`src/rtl/key_debounce.sv`:
```
// key_debounce: pushbutton synchroniser, debouncer and press/release/long-press
// event generator.
//
// Optional build macro: KEY_LONG_PRESS_EN
//   defined   - a hold counter drives a one-shot key_long pulse after CNT_LONG
//   undefined - no hold counter is built and key_long is tied low
//
// state      | meaning
// -----------+-----------------------------------------------------
// IDLE       | key released and stable
// PRESS_FILT | key seen pressed, waiting for it to stay stable
// DOWN       | debounced pressed level
// REL_FILT   | key seen released, waiting for it to stay stable

module key_debounce #(
    parameter logic [23:0] CNT_DEB    = 24'd239_999,
    parameter logic [23:0] CNT_LONG   = 24'd11_999_999,
    parameter logic        KEY_ACTIVE = 1'b0
) (
    input  logic clk,
    input  logic rst_n,
    input  logic key_in,
    output logic key_state,
    output logic key_press,
    output logic key_release,
    output logic key_long
);

    typedef enum logic [1:0] {
        IDLE       = 2'd0,
        PRESS_FILT = 2'd1,
        DOWN       = 2'd2,
        REL_FILT   = 2'd3
    } state_t;

    state_t      state, state_nxt;
    logic        s1, s2;
    logic        pressed;
    logic [23:0] cnt, cnt_nxt;
    logic        key_state_nxt;
    logic        press_nxt;
    logic        release_nxt;

    // Two-flop synchroniser; resets to the idle pin level so a key held
    // through reset is not mistaken for an edge.
    always_ff @(posedge clk or negedge rst_n) begin
        if (!rst_n) begin
            s1 <= ~KEY_ACTIVE;
            s2 <= ~KEY_ACTIVE;
        end else begin
            s1 <= key_in;
            s2 <= s1;
        end
    end

    assign pressed = (s2 == KEY_ACTIVE);

    // State, window counter and registered outputs.
    always_ff @(posedge clk or negedge rst_n) begin
        if (!rst_n) begin
            state       <= IDLE;
            cnt         <= '0;
            key_state   <= 1'b0;
            key_press   <= 1'b0;
            key_release <= 1'b0;
        end else begin
            state       <= state_nxt;
            cnt         <= cnt_nxt;
            key_state   <= key_state_nxt;
            key_press   <= press_nxt;
            key_release <= release_nxt;
        end
    end

    // Next-state logic; the window counter restarts on every state change.
    always_comb begin
        state_nxt     = state;
        cnt_nxt       = cnt;
        key_state_nxt = key_state;
        press_nxt     = 1'b0;
        release_nxt   = 1'b0;
        case (state)
            IDLE: begin
                if (pressed) begin
                    state_nxt = PRESS_FILT;
                    cnt_nxt   = '0;
                end
            end
            PRESS_FILT: begin
                if (!pressed) begin
                    state_nxt = IDLE;
                    cnt_nxt   = '0;
                end else if (cnt == CNT_DEB) begin
                    state_nxt     = DOWN;
                    cnt_nxt       = '0;
                    key_state_nxt = 1'b1;
                    press_nxt     = 1'b1;
                end else begin
                    cnt_nxt = cnt + 24'd1;
                end
            end
            DOWN: begin
                if (!pressed) begin
                    state_nxt = REL_FILT;
                    cnt_nxt   = '0;
                end
            end
            REL_FILT: begin
                if (pressed) begin
                    state_nxt = DOWN;
                    cnt_nxt   = '0;
                end else if (cnt == CNT_DEB) begin
                    state_nxt     = IDLE;
                    cnt_nxt       = '0;
                    key_state_nxt = 1'b0;
                    release_nxt   = 1'b1;
                end else begin
                    cnt_nxt = cnt + 24'd1;
                end
            end
            default: begin
                state_nxt = IDLE;
                cnt_nxt   = '0;
            end
        endcase
    end

`ifdef KEY_LONG_PRESS_EN
    logic [23:0] hold_cnt;
    logic        long_done;

    // Hold counter runs while the key is debounced-down (release bounces
    // included), saturates at the threshold and fires key_long once per press.
    // A release landing on the same cycle wins so pulses never overlap.
    always_ff @(posedge clk or negedge rst_n) begin
        if (!rst_n) begin
            hold_cnt  <= '0;
            long_done <= 1'b0;
            key_long  <= 1'b0;
        end else begin
            key_long <= 1'b0;
            if (press_nxt) begin
                hold_cnt  <= '0;
                long_done <= 1'b0;
            end else if (state == DOWN || state == REL_FILT) begin
                if (hold_cnt == CNT_LONG) begin
                    long_done <= 1'b1;
                    key_long  <= !long_done && !release_nxt;
                end else begin
                    hold_cnt <= hold_cnt + 24'd1;
                end
            end
        end
    end
`else
    // Threshold only matters when the hold counter is built.
    logic long_unused;
    assign long_unused = ^CNT_LONG;
    assign key_long    = 1'b0;
`endif

endmodule
```
`config.mk`:
```
export PLATFORM = ihp-sg13g2
export DESIGN_NAME = key_debounce
export DESIGN_NICKNAME = d
export VERILOG_FILES = /design/src/rtl/key_debounce.sv
export SDC_FILE = /design/constraint.sdc
export NUM_CORES = 1
export LEC_CHECK = 0
export BUFFER_PORTS_ARGS = -buffer_cell sg13g2_buf_2
export CORE_UTILIZATION = 50
export CTS_CLUSTER_SIZE = 4
export DETAILED_ROUTE_END_ITERATION = 6
export PLACE_DENSITY = 0.72
export SETUP_SLACK_MARGIN = 0.3
export SLEW_MARGIN = 25
export SYNTH_ARGS = -nofsm -noshare
export SYNTH_HDL_FRONTEND = slang
export SYNTH_SLANG_ARGS = --single-unit
export TNS_END_PERCENT = 5
```
`constraint.sdc`:
```
create_clock -name clk -period 1 [get_ports clk]
set_input_delay 0.05 -clock clk [delete_from_list [all_inputs] [get_ports clk]]
set_output_delay 0.05 -clock clk [all_outputs]
set_load 0.02 [all_outputs]
```
==> results.py, run 1 <==
metrics = {
    "global_route": {
        "grt_overflow": 0,
        "grt_pass1_wl_um": 8780,
        "grt_util_all_layers": 0.0653,
        "grt_antenna_before_repair": 0,
        "grt_pass1_vias": 1470,
        "grt_max_degree": 9,
    },
    "cts": {
        "clockBufferDepth": 2,
        "clock-sinks": 31,
        "numCtsBuffers": 9,
        "path_clk_slew_ns": 0.04,
        "cts_htree_levels": 3,
        "cts_tree": "done",
        "insertion_delay_ns": 0.22,
        "cts-root-buf": "buf_4",
    },
    "route": {
        "wl_um": 5480,
        "dr.pass1.iters": 4,
        "dr_total_vias": 1442,
        "drc": 0,
        "drt_iter0_drc": 59,
        "wl_per_cell_um": 21.7,
        "viasPerCell": 5.70,
        "final_antenna_net_count": 0,
    },
    "logic_synthesis": {
        "synth_compound_area_frac": 0.0309,
        "synth_area_um2": 2940,
        "synth.avg_cell_area_um2": 17.5,
        "ys_types": 27,
        "synth_mux_area_frac": 0.00679,
        "synth_comb_area_leader": "simple AND/OR/NAND/NOR gates",
        "synth_top_cell_area_share": 0.517,
        "synth_ff_type": "dfrbpq_1",
        "synth_top_cell_by_area": "dfrbpq_1",
        "syn_nets": 171,
        "yosys_warnings": 1,
        "ys_seq_elements": 31,
        "synth_area_leaders": "dfrbpq_1 (52%), xnor2_1 (9.9%), nor2_1 (5.4%), nor3_1 (3.1%), nand3b_1 (3.0%)",
        "ys_seq_area_frac": 0.517,
        "synth-simple-area-share": 0.281,
        "syn_inst": 168,
        "synth_xor_area_frac": 0.119,
    },
    "place": {
        "dpl.hpwl_um": 3810,
        "gp_congestion": 0.466,
        "portBuffers": 5,
        "place_area_um2": 3390,
    },
    "run": {
        "drv_cap": 0,
    },
    "floorplan": {
        "rows": 19,
        "io_pins": 7,
        "dieHeight_um": 112,
        "dieArea_um2": 12500,
        "nWellTaps": 0,
        "start_util": 0.536,
        "core-area_um2": 5480,
        "dieWidth_um": 112,
    },
    "min_path": {
        "hold_path_class": "in -> async",
    },
    "timing": {
        "clock_skew_ns": 0.00851,
        "slew_headroom": 0.896,
        "min_period_ns": 1.20,
        "period_share": 1.20,
        "final_hold_viol_count": 0,
        "tightest_slew_ns": 0.261,
        "whs_ns": 0.0656,
        "fmax_mhz": 830,
        "setup_viol": 25,
        "drv_fanout": 0,
        "layout_setup_ws_ns": -0.205,
        "rsz0062_at_grt": "yes",
        "maxSlewViolCount": 0,
    },
    "cells_and_area": {
        "drive_gt1_frac": 0.217,
        "area_growth_pct": 28.6,
        "final_cell_area_um2": 3780,
        "nFillCells": 264,
        "nets": 252,
        "num_antenna_cells": 0,
    },
    "critical_path": {
        "critical_path_required_ns": 1.10,
        "cpPeakStageDelay_ns": 0.20,
        "path_common_cell": "buf_1",
        "cp-end-kind": "flop",
        "cp_max_fo": 7,
        "arrival_ns": 1.31,
        "cp-start-kind": "flop",
        "crit_slowest_cell": "and4_1",
        "path_cells": "and4_1, nand4_1, buf_4, buf_1, buf_1, nor4_2, xnor2_1, nor2_1",
        "r2r_setup_slack_ns": -0.20,
        "crit_type": "reg -> reg",
    },
    "run_status": {
        "violations": "negative setup slack",
        "status": "finished, violations left",
    },
    "power_and_ir_drop": {
        "p_per_area_nw_per_um2": 660,
        "ir_worst_vdd_uv": 5940,
        "p_leak_nw": 126,
    },
}
-- registers in the layout (all words and copies together), names as in the netlist --
| register | count |
|---|---|
| state | 2 |
| s1 | 1 |
| key_state | 1 |
| key_press | 1 |
| key_release | 1 |
| cnt | 24 |
| s2 | 1 |
-- through the flow --
stage | total power, W | util | instances | TNS, ns | setup slack [ns]
floorplan | 0.00175 | - | 168 | -0.895 | -0.0971
global placement | 0.00180 | 0.618 | 228 | -1.48 | -0.101
detailed placement | 0.00180 | 0.618 | 228 | -2.86 | -0.182
CTS | 0.00251 | 0.668 | 248 | -2.27 | -0.136
global route | 0.00258 | 0.690 | 253 | -4.97 | -0.272
finish | 0.00250 | 0.690 | 253 | -3.38 | -0.205
-- layout by cell type, fill, tap and decap left out, types with 7 or more instances in the layout --
master    Yosys  final
nor3_2        2      8
xnor2_1      20     20
o21ai_1       9      9
buf_1         2     60
nand3b_1      7      7
inv_1        12     13
nor2_1       22     19
dfrbpq_1     31     28
nand2_1      12     10
buf_2         1     14
buf_4         1     13
-- worst max-delay path, delay by kind of cell (launching register included) --
family / cells / cell delay [ns]
simple gates: 4 / 0.50
buf+inv: 3 / 0.29
flops: 1 / 0.19
xor+xnor: 1 / 0.11
-- cells by family after synthesis --
logic type             after synthesis
buffers and inverters               17
multiplexers                         1
flip-flops                          31
AO/OA/AOI/OAI                       10
AND/OR/NAND/NOR                     84
XOR/XNOR                            24
other                                1
-- layer usage --
layer | routed length, um | vias up | share of wire | GRT usage
Metal3 | 2100 | 42 | 0.38 | 0.0891
Metal1 | - | 754 | - | -
Metal2 | 3150 | 646 | 0.57 | 0.184
Metal5 | 0 | - | 0 | 0
Metal4 | 231 | 0 | 0.042 | 0
-- cells in the mapped netlist, types with 2 or more instances --
cell type / instances
nand2_1: 12
nand4_1: 5
xor2_1: 4
dfrbpq_1: 31
nand3_1: 5
nor2_1: 22
xnor2_1: 20
and4_1: 4
nand3b_1: 7
inv_1: 12
and2_1: 5
buf_1: 2
nor4_1: 3
nor3_1: 10
nor3_2: 2
o21ai_1: 9
and3_1: 3
nor4_2: 3
-- power by group --
group          internal (W)  switching [W]  total (W)
clock network      0.000388       0.000318   0.000705
logic             0.0000382      0.0000635   0.000102
registers           0.00168     0.00000582    0.00169
total               0.00211       0.000387    0.00250
-- final timing paths --
path                                          from                   to  depth (start not counted)
worst max-delay path            cnt[6]$_DFFE_PN0P_  cnt[21]$_DFFE_PN0P_                          8
worst min-delay path                         rst_n  cnt[12]$_DFFE_PN0P_                          1
worst max register to register  cnt[6]$_DFFE_PN0P_  cnt[21]$_DFFE_PN0P_                          8
worst min register to register        s1$_DFF_PN1_         s2$_DFF_PN1_                          0
max in group asynchronous                    rst_n  cnt[23]$_DFFE_PN0P_                          2
min in group clk                      s1$_DFF_PN1_         s2$_DFF_PN1_                          0
-- area by class of cell --
cell class                 instances  area, um^2  area share
sequential                        31        1520       0.403
timing repair buffer              75         624       0.165
clock buffer                      14         167      0.0441
tie                                1        7.26     0.00192
multi-input combinational        119        1390       0.367
inverter                          12        65.3      0.0173
clock inverter                     1        5.44     0.00144
-- repair_timing --
item	4_1_cts	5_1_grt
endpoints found under the setup margin	29	29
pin swaps	9	10
resized for setup	12	17
hold endpoints to repair	1	0
hold buffers	1	0
setup buffers	4	5
Note: power is estimated with default switching activity, not from simulation.
==> run 2, diff against run 1 <==
SETUP_SLACK_MARGIN = unset   (was 0.3)
==> results.py, run 2 (synthesis results as in run 1) <==
metrics = {
    "run_status": {
        "status": "finished, violations left",
        "violations": "negative setup slack",
    },
    "timing": {
        "whs_ns": 0.0650,
        "clock_skew_ns": 0.00901,
        "layout_setup_ws_ns": -0.174,
        "slew_headroom": 0.909,
        "period_share": 1.17,
        "setup_viol": 25,
        "min_period_ns": 1.17,
        "maxSlewViolCount": 0,
        "drv_fanout": 0,
        "final_hold_viol_count": 0,
        "finalSetupTns_ns": -2.79,
        "rsz0062_at_grt": "yes",
        "tightest_slew_ns": 0.229,
        "fmax_mhz": 852,
    },
    "global_route": {
        "grtUsagemetal3": 0.0891,
        "grt_pass1_vias": 1471,
        "grt_antenna_before_repair": 0,
        "gr-usage-metal2": 0.185,
        "grtUsagemetal4": 0,
        "grt_max_degree": 9,
        "top_usage_layer": "Metal2",
        "grt_overflow": 0,
        "grt_util_all_layers": 0.0655,
        "grt_pass1_wl_um": 8810,
    },
    "route": {
        "dr.pass1.iters": 4,
        "viasPerCell": 5.81,
        "final_antenna_net_count": 0,
        "drc": 0,
        "wl_per_cell_um": 21.3,
        "dr_total_vias": 1453,
        "wl_um": 5320,
        "drt_iter0_drc": 103,
    },
    "cells_and_area": {
        "largest_register_ffs": 24,
        "drive_gt1_frac": 0.196,
        "final_cell_area_um2": 3710,
        "largestRegisters": "cnt x24, state x2",
        "final_common_cell": "buf_1",
        "regMostFlops": "cnt",
        "area_growth_pct": 26.1,
        "nFillCells": 268,
        "num_antenna_cells": 0,
        "final_cell_mix": "buf_1 (59), dfrbpq_1 (28), nor2_1 (20), xnor2_1 (20), buf_2 (14)",
        "nets": 249,
    },
    "cts": {
        "clock-sinks": 31,
        "numCtsBuffers": 9,
        "cts_htree_levels": 3,
        "cts-root-buf": "buf_4",
        "clockBufferDepth": 2,
        "insertion_delay_ns": 0.22,
        "cts_tree": "done",
        "path_clk_slew_ns": 0.04,
    },
    "run": {
        "drv_cap": 0,
    },
    "power_and_ir_drop": {
        "power.total_w": 0.00250,
        "p_per_area_nw_per_um2": 674,
        "p_leak_nw": 130,
        "ir_worst_vdd_uv": 5950,
    },
    "floorplan": {
        "rows": 19,
        "dieWidth_um": 112,
        "dieArea_um2": 12500,
        "io_pins": 7,
        "core-area_um2": 5480,
        "dieHeight_um": 112,
        "start_util": 0.536,
        "nWellTaps": 0,
    },
    "min_path": {
        "hold_path_class": "in -> async",
    },
    "place": {
        "dpl.hpwl_um": 3810,
        "portBuffers": 5,
        "gp_congestion": 0.466,
        "place_area_um2": 3390,
    },
    "critical_path": {
        "critical_path_required_ns": 1.11,
        "path_cells": "and4_1, buf_1, and2_1, buf_1, nand4_1, buf_4, nor3_2, nand3b_1",
        "path_common_cell": "buf_1",
        "cp-end-kind": "flop",
        "arrival_ns": 1.28,
        "crit_type": "reg -> reg",
        "r2r_setup_slack_ns": -0.17,
        "cp-start-kind": "flop",
        "crit_slowest_cell": "and4_1",
        "cpPeakStageDelay_ns": 0.20,
        "cp_max_fo": 5,
    },
}
==> run 2: changes by cell type in the layout (fill, tap and decap cells not counted), sizes merged <==
cell and delta:
buf -3
==> run 2: power breakdown <==
part	internal, W	switching (W)
combinational	0.0000382	0.0000629
sequential	0.00168	0.00000581
clock	0.000388	0.000321
total	0.00211	0.000390
==> run 2: worst max-delay path: cells and delay by family (launching register included) <==
family / cells / cell delay (ns)
simple gates: 5 / 0.58
buf+inv: 3 / 0.29
flops: 1 / 0.19
==> run 2: final timing paths <==
kind	cells past startpoint	startpoint	end
worst max-delay path	8	cnt[6]$_DFFE_PN0P_	key_state$_DFFE_PN0P_
worst min-delay path	1	rst_n	cnt[12]$_DFFE_PN0P_
worst max register to register	8	cnt[6]$_DFFE_PN0P_	key_state$_DFFE_PN0P_
worst min register to register	0	s1$_DFF_PN1_	s2$_DFF_PN1_
max in group asynchronous	2	rst_n	cnt[21]$_DFFE_PN0P_
min in group clk	0	s1$_DFF_PN1_	s2$_DFF_PN1_
==> run 2: area by class of cell <==
class | count | area [um^2] | area share
tie cells | 1 | 7.26 | 0.00196
clock inverters | 1 | 5.44 | 0.00147
inverters | 12 | 65.3 | 0.0176
flip-flops and latches | 31 | 1520 | 0.411
clock buffers | 14 | 167 | 0.0450
repair buffers | 72 | 579 | 0.156
multi-input cells | 119 | 1360 | 0.367
==> run 2: what timing repair did <==
item | 4_1_cts | 5_1_grt
setup buffers | 4 | 4
setup endpoints to repair | 26 | 29
endpoints found under the hold margin | 1 | 0
pin swaps | 6 | 6
gates resized for setup | 11 | 9
hold buffers | 1 | 0
==> run 2: routing by layer <==
metal,routed length (um),up-vias
Metal2,3020,651
Metal3,2060,50
Metal1,-,752
Metal5,0,-
Metal4,229,0
==> run 2: stage by stage <==
step | cells | utilization | worst slack, ns
after global routing | 250 | 0.676 | -0.233
after CTS | 248 | 0.668 | -0.136
after global placement | 228 | 0.618 | -0.101
after detailed placement | 228 | 0.618 | -0.182
final | 250 | 0.676 | -0.174
after floorplan | 168 | - | -0.0971
==> run 3, diff against run 2 <==
CELL_PAD_IN_SITES_DETAIL_PLACEMENT = 1   (was unset)
CELL_PAD_IN_SITES_GLOBAL_PLACEMENT = 1   (was unset)
CORE_UTILIZATION = 44   (was 50)
PLACE_DENSITY = unset   (was 0.72)
PLACE_DENSITY_LB_ADDON = 0.1   (was unset)
==> results.py, run 3 (synthesis results as in run 1) <==
metrics = {
    "cells_and_area": {
        "final_cell_area_um2": 3670,
        "nFillCells": 436,
        "num_antenna_cells": 0,
        "final_cell_mix": "buf_1 (42), dfrbpq_1 (25), nor2_1 (21)",
        "largest_register_ffs": 24,
        "final_common_cell": "buf_1",
        "largestRegisters": "cnt x24, state x2",
        "fin_util": 0.569,
        "nets": 237,
        "drive_gt1_frac": 0.227,
        "multi_input_area_um2": 1340,
        "seqCellArea_um2": 1530,
        "area_growth_pct": 24.7,
        "regMostFlops": "cnt",
    },
    "critical_path": {
        "cp-start-kind": "flop",
        "path_buf_inv": 2,
        "arrival_ns": 1.25,
        "critical_path_required_ns": 1.10,
        "cp-end-kind": "flop",
        "cpPeakStageDelay_ns": 0.19,
        "r2r_setup_slack_ns": -0.15,
        "crit_slowest_cell": "dfrbpq_1",
        "path_cells": "and4_1, nand4_1, buf_4, buf_1, nor3_2, xnor2_1, o21ai_1",
        "crit_family": "simple AND/OR/NAND/NOR gates",
        "crit_type": "reg -> reg",
        "cp_max_fo": 6,
    },
    "power_and_ir_drop": {
        "p_per_area_nw_per_um2": 684,
        "power.total_w": 0.00251,
        "p_leak_nw": 166,
        "ir_worst_vdd_uv": 7660,
    },
    "run_status": {
        "status": "finished, violations left",
        "violations": "negative setup slack",
    },
    "floorplan": {
        "io_pins": 7,
        "dieHeight_um": 117,
        "dieWidth_um": 117,
        "start_util": 0.456,
        "dieArea_um2": 13600,
        "nWellTaps": 0,
        "core-area_um2": 6440,
        "rows": 21,
    },
    "cts": {
        "path_clk_slew_ns": 0.04,
        "cts-root-buf": "buf_4",
        "insertion_delay_ns": 0.23,
        "cts_tree": "done",
        "clockBufferDepth": 2,
        "clock-sinks": 31,
        "cts_htree_levels": 3,
        "cts_setup_buffers": 0,
        "numCtsBuffers": 9,
    },
    "global_route": {
        "grt_antenna_before_repair": 0,
        "grt_pass1_vias": 1481,
        "grt_util_all_layers": 0.0629,
        "grt_pass1_wl_um": 9290,
        "grt_max_degree": 9,
        "grt_overflow": 0,
    },
    "place": {
        "dp_slack_ns": -0.175,
        "dpl.hpwl_um": 4230,
        "portBuffers": 5,
        "gp_congestion": 0.463,
        "place_area_um2": 3370,
    },
    "timing": {
        "setup_viol": 21,
        "rsz0062_at_grt": "yes",
        "drv_fanout": 0,
        "layout_setup_ws_ns": -0.148,
        "maxSlewViolCount": 0,
        "tightest_slew_ns": 0.240,
        "slew_headroom": 0.904,
        "finalSetupTns_ns": -1.58,
        "clock_skew_ns": 0.00834,
        "final_hold_viol_count": 0,
        "fmax_mhz": 871,
        "period_share": 1.15,
        "min_period_ns": 1.15,
    },
    "min_path": {
        "hold_path_class": "in -> async",
    },
    "route": {
        "final_antenna_net_count": 0,
        "wl_um": 5640,
        "dr.pass1.iters": 4,
        "metal2_length_um": 3230,
        "drt_iter0_drc": 81,
        "viasPerCell": 5.84,
        "wl_metal3_um": 2330,
        "drc": 0,
        "wl_per_cell_um": 23.7,
        "metal4_length_um": 76,
        "top_layer": "Metal4",
        "dr_total_vias": 1389,
    },
    "run": {
        "drv_cap": 0,
    },
}
## run 3: changes by cell type in the layout (fill, tap and decap cells not counted), sizes merged
cell  change
buf      -12
## run 3: final cells by class
| type | count | share of cell area |
|---|---|---|
| Sequential cell | 31 | 0.417 |
| Clock buffer | 14 | 0.0455 |
| Timing Repair Buffer | 60 | 0.149 |
| Multi-Input combinational cell | 119 | 0.367 |
| Inverter | 12 | 0.0178 |
| Clock inverter | 1 | 0.00149 |
| Tie cell | 1 | 0.00198 |
## run 3: routing by layer
layer / GRT usage / up-vias
Metal2: 0.173 / 646
Metal4: 0 / 0
Metal3: 0.0899 / 17
Metal5: 0 / -
Metal1: - / 726
## run 3: timing repair
item                                    CTS  global route
hold buffers                              1             0
gates cloned                              0             0
hold endpoints to repair                  1             0
pin swaps                                 3             4
gates resized for setup                   9            15
endpoints found under the setup margin   25            27
## run 3: metrics by stage
step / std cells / hold slack, ns
floorplan: 168 / 0.101
global placement: 222 / 0.158
detailed placement: 222 / 0.165
CTS: 238 / 0.0767
global route: 238 / 0.0657
finish: 238 / 0.0667
## run 3: path summary, 6_finish.rpt
kind | start | end | cells past startpoint
min in group clk | s1$_DFF_PN1_ | s2$_DFF_PN1_ | 0
max | cnt[8]$_DFFE_PN0P_ | cnt[16]$_DFFE_PN0P_ | 7
min | rst_n | cnt[8]$_DFFE_PN0P_ | 1
min reg2reg | s1$_DFF_PN1_ | s2$_DFF_PN1_ | 0
max in group asynchronous | rst_n | cnt[17]$_DFFE_PN0P_ | 2
max reg2reg | cnt[8]$_DFFE_PN0P_ | cnt[16]$_DFFE_PN0P_ | 7
## run 3: power by group
part / switching [W] / internal [W]
logic: 0.0000634 / 0.0000390
clock network: 0.000328 / 0.000388
registers: 0.00000561 / 0.00168
total: 0.000397 / 0.00211
